**src/rtl/hamming_secded_pipe.sv**
```systemverilog
// Two-stage pipelined Hamming SEC-DED decoder with valid/ready stream and saturating error counters.
// Optional: define HAMMING_SYND_OUT_EN to expose the registered syndrome {pe, s} on out_synd.
module hamming_secded_pipe #(
    parameter int DATA_W = 64,
    parameter int P_W    = 7,
    parameter int CNT_W  = 16
) (
    input  logic                     clk,
    input  logic                     rst,
    input  logic                     in_valid,
    output logic                     in_ready,
    input  logic [DATA_W+P_W:0]      in_cw,
    output logic                     out_valid,
    input  logic                     out_ready,
    output logic [DATA_W-1:0]        out_data,
    output logic                     out_sec,
    output logic                     out_ded,
`ifdef HAMMING_SYND_OUT_EN
    output logic [P_W:0]             out_synd,
`endif
    input  logic                     cnt_clr,
    output logic [CNT_W-1:0]         corr_cnt,
    output logic [CNT_W-1:0]         uncorr_cnt
);
    localparam int N = DATA_W + P_W + 1;

    generate
        if ((2 ** P_W) < N) begin : g_chk_pw
            $error("hamming_secded_pipe: 2**P_W must be >= DATA_W+P_W+1");
        end
        if (P_W > 0 && (2 ** (P_W - 1)) >= N) begin : g_chk_pw_max
            $error("hamming_secded_pipe: P_W too large, parity positions exceed codeword");
        end
    endgenerate

    // Position of data bit idx inside the codeword: skip index 0 and every power of two.
    function automatic int pos_of(input int idx);
        int c;
        c = 0;
        for (int p = 1; p < N; p++) begin
            if ((p & (p - 1)) != 0) begin
                if (c == idx) return p;
                c++;
            end
        end
        return 0;
    endfunction

    logic                w_s1_en;
    logic                w_s2_en;
    logic                w_xfer;
    logic [P_W-1:0]      w_s;
    logic                w_pe;
    logic [DATA_W-1:0]   w_raw;
    logic [DATA_W-1:0]   w_flip;
    logic                w_sec;
    logic                w_ded;
    logic [DATA_W-1:0]   w_data;

    logic                r_s1_v;
    logic [DATA_W-1:0]   r_s1_raw;
    logic [P_W-1:0]      r_s1_s;
    logic                r_s1_pe;
    logic                r_s2_v;
    logic [DATA_W-1:0]   r_data;
    logic                r_sec;
    logic                r_ded;
    logic [CNT_W-1:0]    r_corr;
    logic [CNT_W-1:0]    r_uncorr;

    always_comb begin
        w_s = '0;
        for (int i = 1; i < N; i++) begin
            if (in_cw[i]) w_s = w_s ^ P_W'(i);
        end
    end
    assign w_pe = ^in_cw;

    // S1 keeps only the payload bits; parity positions are fully summarised by s and pe.
    generate
        for (genvar g = 0; g < DATA_W; g++) begin : g_map
            localparam int POS = pos_of(g);
            assign w_raw[g]  = in_cw[POS];
            assign w_flip[g] = (r_s1_s == P_W'(POS));
        end
    endgenerate

    assign w_sec  = r_s1_pe && (int'(r_s1_s) < N);
    assign w_ded  = r_s1_pe ? !w_sec : (r_s1_s != '0);
    assign w_data = w_sec ? (r_s1_raw ^ w_flip) : r_s1_raw;

    assign w_s2_en  = !r_s2_v || out_ready;
    assign w_s1_en  = !r_s1_v || w_s2_en;
    assign w_xfer   = r_s2_v && out_ready;
    assign in_ready = !rst && w_s1_en;

    always_ff @(posedge clk) begin
        if (rst) begin
            r_s1_v   <= 1'b0;
            r_s1_raw <= '0;
            r_s1_s   <= '0;
            r_s1_pe  <= 1'b0;
            r_s2_v   <= 1'b0;
            r_data   <= '0;
            r_sec    <= 1'b0;
            r_ded    <= 1'b0;
        end else begin
            if (w_s1_en) begin
                r_s1_v <= in_valid;
                if (in_valid) begin
                    r_s1_raw <= w_raw;
                    r_s1_s   <= w_s;
                    r_s1_pe  <= w_pe;
                end
            end
            // Output registers only move when a new beat replaces the old one, so they hold under stall.
            if (w_s2_en) begin
                r_s2_v <= r_s1_v;
                if (r_s1_v) begin
                    r_data <= w_data;
                    r_sec  <= w_sec;
                    r_ded  <= w_ded;
                end
            end
        end
    end

`ifdef HAMMING_SYND_OUT_EN
    logic [P_W:0] r_synd;
    always_ff @(posedge clk) begin
        if (rst) begin
            r_synd <= '0;
        end else if (w_s2_en && r_s1_v) begin
            r_synd <= {r_s1_pe, r_s1_s};
        end
    end
    assign out_synd = r_synd;
`endif

    // Count on transfer out; clear wins over a same-cycle increment.
    always_ff @(posedge clk) begin
        if (rst || cnt_clr) begin
            r_corr   <= '0;
            r_uncorr <= '0;
        end else if (w_xfer) begin
            if (r_sec && r_corr != '1)   r_corr   <= r_corr + 1'b1;
            if (r_ded && r_uncorr != '1) r_uncorr <= r_uncorr + 1'b1;
        end
    end

    assign out_valid  = r_s2_v;
    assign out_data   = r_data;
    assign out_sec    = r_sec;
    assign out_ded    = r_ded;
    assign corr_cnt   = r_corr;
    assign uncorr_cnt = r_uncorr;
endmodule
```
**config.mk**
```make
export PLATFORM = ihp-sg13g2
export DESIGN_NAME = hamming_secded_pipe
export DESIGN_NICKNAME = d
export VERILOG_FILES = /design/src/rtl/hamming_secded_pipe.sv
export SDC_FILE = /design/constraint.sdc
export NUM_CORES = 1
export LEC_CHECK = 0
export ABC_AREA = 1
export ABC_CLOCK_PERIOD_IN_PS = 2300
export BUFFER_PORTS_ARGS = -buffer_cell sg13g2_buf_2
export CORE_ASPECT_RATIO = 1.25
export CORE_MARGIN = 25
export CORE_UTILIZATION = 58
export DETAILED_ROUTE_END_ITERATION = 6
export PLACE_DENSITY = 0.82
export SETUP_SLACK_MARGIN = 0.15
export SLEW_MARGIN = 20
export SYNTH_ARGS = -nofsm -noshare
export SYNTH_HDL_FRONTEND = slang
export SYNTH_SLANG_ARGS = --single-unit
export TNS_END_PERCENT = 50
```
**constraint.sdc**
```tcl
create_clock -name clk -period 2.3 [get_ports clk]
set_input_delay 0.115 -clock clk [delete_from_list [all_inputs] [get_ports clk]]
set_output_delay 0.115 -clock clk [all_outputs]
set_load 0.01 [all_outputs]
```
Word level (Yosys, flattened, before mapping)
Cells that the tools add are included.
{ "word_totals": {"romBits": 0, "mem_bits_rw": 0, "latchBits": 0, "wordCells": 241, "memories": 0, "input_bits": 77, "ff_bits": 172, "output_inout_bits": 100} }
{ "op_classes": {"div_mod_pow": 0, "multipliers": 0, "n_lt_le_gt_ge": 1, "muxes": 73, "n_bitwise": 71, "reduce_logical": 18, "add_sub_neg": 2, "shift": 0, "eq_ne": 66} }
{ "ops": {"columns": ["operator", "n"], "rows": [
  ["== test 7 x 6 -> 1 bit (second input constant)", 31],
  ["2-to-1 mux 6 bit", 32],
  ["== test 7 x 5 -> 1 bit (second input constant)", 15],
  ["2-to-1 mux 5 bit", 16],
  ["parity 72 bit", 1],
  ["inverter 3 bit", 23],
  ["2-to-1 mux 64 bit", 1],
  ["inverter 4 bit", 16],
  ["XOR 64 bit", 1],
  ["2-to-1 mux 7 bit", 8],
  ["== test 7 x 4 -> 1 bit (second input constant)", 7],
  ["== test 7 bit (second input constant)", 7],
  ["inverter 2 bit", 18],
  ["adder 16 x 1 -> 16 bit (second input constant)", 2],
  ["2-to-1 mux 4 bit", 8],
  ["!= test 16 bit (second input constant)", 2],
  ["inverter 5 bit", 6],
  ["== test 7 x 3 -> 1 bit (second input constant)", 3],
  ["2-to-1 mux 3 bit", 4],
  ["AND reduction 2 bit", 4],
  ["== test 7 x 2 -> 1 bit (second input constant)", 1],
  ["less-than comparator 7 bit (second input constant)", 1],
  ["nonzero test 7 bit", 1],
  ["inverter 1 bit (first input constant)", 6],
  ["6 further kinds", 17]
]} }

Longest topological paths before layout
{ "logic_depth": {"ltp_word": 135, "depth_mapped": 17, "ltp_nobuf": 16} }

Least setup slack after synthesis
No wires, ideal clock.
{ "synth_timing": {"path_type": "register to register", "from": "register r_uncorr[1], in the netlist uncorr_cnt[1]", "to": "register r_uncorr[9], in the netlist uncorr_cnt[9]", "stages_incl_launch_ff": 18, "setup_ns": 0.117, "n_path_buf": 2, "period_less_slack_ns": 1.683, "t_required_ns": 2.183, "slack_ns": 0.617, "t_arrival_ns": 1.565, "cell_sequence": "dfrbpq_1 > nand2_2 > nor2_2 > nand2_2 > nor2b_2 > nand3_1 > nor2b_2 > nand2_2 > nor2b_2 > nand4_1 > nor2b_2 > nand2_2 > nand2_2 > nand2_2 > buf_8 > buf_16 > nor2_2 > nor2_2"} }
{ "synth_via": {"elab_chain_cells": 3, "elab_cells_between_ends": 4, "cone_classes": "add/sub (1); eq/ne (1); reduce/logical (2)"} }
{ "synth_lines": {"columns": ["element", "line_no", "source"], "rows": [
  ["start, declared", "69", "logic [CNT_W-1:0] r_uncorr;"],
  ["start signal, assigned", "147", "if (r_ded && r_uncorr != '1) r_uncorr <= r_uncorr + 1'b1;"],
  ["parallel branches: the longest is 3 deep, another holds adder 16 x 1 -> 16 bit", null, null]
]} }
Several ways; the timed one is not identified.
A chain may end at the register's enable or synchronous reset.

Final worst setup path
{ "layout_timing": {"from": "register r_uncorr[0], in the netlist uncorr_cnt[0]", "to": "register r_uncorr[8], in the netlist uncorr_cnt[8]"} }
Same word-level chain as after synthesis.

==> results.json <==
{
  "ys.flop_type": "dfrbpq_1",
  "dr_wl_metal3_mm": 17.8,
  "timing.critical_path.cells": "nand2_2 -> nor2_2 -> nand2_2 -> nor2b_2 -> nand3_1 -> nor2b_2 -> nand2_2 -> nor2b_2 -> nand4_1 -> nor2b_2 -> nand2_2 -> nand2_2 -> nand2_2 -> buf_2 -> nand2_1 -> nand2_1 -> nor2_1",
  "status": "finished with violations",
  "worst-endpoint-required_ps": 2540,
  "antenna_found_initial": 0,
  "drive_gt1_frac": 0.158,
  "fin_crit_ps": 1980,
  "metal4_length_mm": 2.73,
  "hold_viol_final": 0,
  "clkTransAtPathRegs_ps": 30,
  "gp_congestion": 0.553,
  "rows": 52,
  "max_cap_violations": 0,
  "io_buffers": 176,
  "slew_headroom": 0.751,
  "clockBufferDepth": 3,
  "clkSinkCount": 172,
  "yosys_register_bits": 172,
  "crit_path_max_incr_delay_ps": 230,
  "cp-start-kind": "flip-flop",
  "start_util": 0.593,
  "cp-end-kind": "flip-flop",
  "die_w_um": 210,
  "drc": 0,
  "violations": "fanout limit",
  "fmax_mhz": 505,
  "die_h_um": 250,
  "worst-r2r-setup-slack_ps": 320,
  "vias": 9035,
  "top_layer_used": "Metal5",
  "fin_nets": 1716,
  "drv_fanout": 1,
  "yosysUniqueCellTypes": 26,
  "grt_start_max_net_pins": 17,
  "fin_tns_setup_ps": 0,
  "vias_per_cell": 5.48,
  "routed_wl_mm": 43.1,
  "finalCritPeriodShare": 0.862,
  "vdd_drop_max_v": 0.0133,
  "taps": 0,
  "avgSynthCellArea_um2": 15.5,
  "ioPinCount": 177,
  "clkLatencyLatePin_ps": 370,
  "p_per_area_mw_per_mm2": 376,
  "path_class": "flip-flop to flip-flop",
  "syn_area_mm2": 0.0186,
  "grt_pass1_wl_mm": 64.4,
  "die_area_mm2": 0.0525,
  "final_cell_mix": "xnor2_1 (237), buf_2 (184), dfrbpq_1 (172), tiehi (172), a21oi_1 (152)",
  "cp_max_fo": 7,
  "grt_usage": 0.107,
  "syn_inst": 1199,
  "finalMaxSlewViolations": 0,
  "tightest_slew_ps": 625,
  "ant_nets": 0,
  "final_common_cell": "xnor2_1",
  "drtPass1Iterations": 5,
  "htreeDepth": 5,
  "cts-root-buf": "buf_8",
  "worst-endpoint-arrival_ps": 2220,
  "cts_made_buffers": 49,
  "grt-ovfl-total": 0,
  "slowest_stage": "dfrbpq_1",
  "final_core_util": 0.752,
  "rsz0062_at_grt": "false",
  "drtIter0Drc": 545,
  "diodes": 0,
  "seq_area_frac_synth": 0.454,
  "ys_warn_count": 1,
  "path_common_cell": "nand2_2",
  "hold_path_class": "input pin to flip-flop",
  "cts_tree": "done",
  "syn_to_final_growth_pct": 26.9,
  "grt_pass1_vias": 9104,
  "skew_ps": 7.09,
  "wl_per_cell_um": 26.2,
  "finalSetupViolations": 0,
  "hpwl_mm": 33.6,
  "power_leakage_nw": 650,
  "metal2_length_mm": 22.5,
  "core_area_mm2": 0.0313
}
critical path, delay by kind of cell (launching register included):
family / cells / cell delay (ps)
and+or+nand+nor: 16 / 1460
buffers and inverters: 1 / 140
DFF: 1 / 230
final cells by class:
class / count / area, um^2
Tie cell: 172 / 1250
Multi-Input combinational cell: 842 / 8910
Timing Repair Buffer: 301 / 2870
Sequential cell: 172 / 8430
Clock buffer: 49 / 1500
Clock inverter: 12 / 65.3
Inverter: 101 / 550
Fill cell: 1362 / 7750
layer usage:
| metal | vias to the layer above | global-route usage |
|---|---|---|
| Metal5 | - | 0 |
| Metal4 | 8 | 0.00987 |
| Metal3 | 318 | 0.158 |
| Metal2 | 4009 | 0.276 |
| Metal1 | 4700 | - |
cell families after synthesis:
group                     share of synthesized area
AOI/OAI and AO/OA                             0.146
and+or+nand+nor                               0.121
xor gates and xnor gates                      0.213
buffers and inverters                        0.0666
DFF                                           0.454
other                                      0.000391
timing repair:
action | CTS | global route
hold endpoints to repair | 40 | 0
hold buffers | 38 | 0
gates resized for setup | 0 | 2
setup endpoints to repair | 0 | 7
setup buffers | 0 | 4
worst paths after layout:
path,start,endpoint,depth (start not counted)
max,uncorr_cnt[0],uncorr_cnt[8],17
min,in_cw[26],r_s1_raw[20],3
max reg2reg,uncorr_cnt[0],uncorr_cnt[8],17
min reg2reg,r_s1_raw[50],r_s1_raw[50],2
metrics by stage:
stage | instances | worst slack, ps | total power, W | hold slack (ps) | area [um^2]
floorplan | 1370 | 617 | 0.00536 | 256 | 19800
global placement | 1546 | 403 | 0.00570 | 283 | 21300
detailed placement | 1546 | 290 | 0.00574 | 294 | 21300
CTS | 1645 | 225 | 0.00885 | 0.765 | 23500
global route | 1649 | 134 | 0.00915 | 0.381 | 23600
finish | 1649 | 318 | 0.00886 | 24.2 | 23600
state kept, by name (all words and copies together), names as in the netlist:
register	cells
corr_cnt	16
out_data	64
out_ded	1
out_sec	1
out_valid	1
r_s1_pe	1
r_s1_raw	64
r_s1_s	7
r_s1_v	1
uncorr_cnt	16
power breakdown:
group,internal (W),switching (W),total [W]
clock,0.00208,0.00100,0.00308
sequential,0.00430,0.0000721,0.00437
combinational,0.000600,0.000811,0.00141
total,0.00698,0.00189,0.00886
cell usage after synthesis, types with 4 or more instances:
library cell	instances	area share
nor3_1	16	0.0078
nor2_1	28	0.011
and2_1	9	0.0044
o21ai_1	140	0.068
nand4_1	5	0.0029
nand2b_1	5	0.0024
nor2_2	12	0.0070
nand2_2	8	0.0047
buf_1	78	0.030
nor2b_2	4	0.0027
nand2_1	146	0.057
xor2_1	35	0.027
xnor2_1	237	0.19
inv_1	101	0.030
dfrbpq_1	172	0.45
nand3_1	25	0.012
a21oi_1	152	0.074
nor2b_1	13	0.0063
Note: power is estimated with default switching activity, not from simulation.
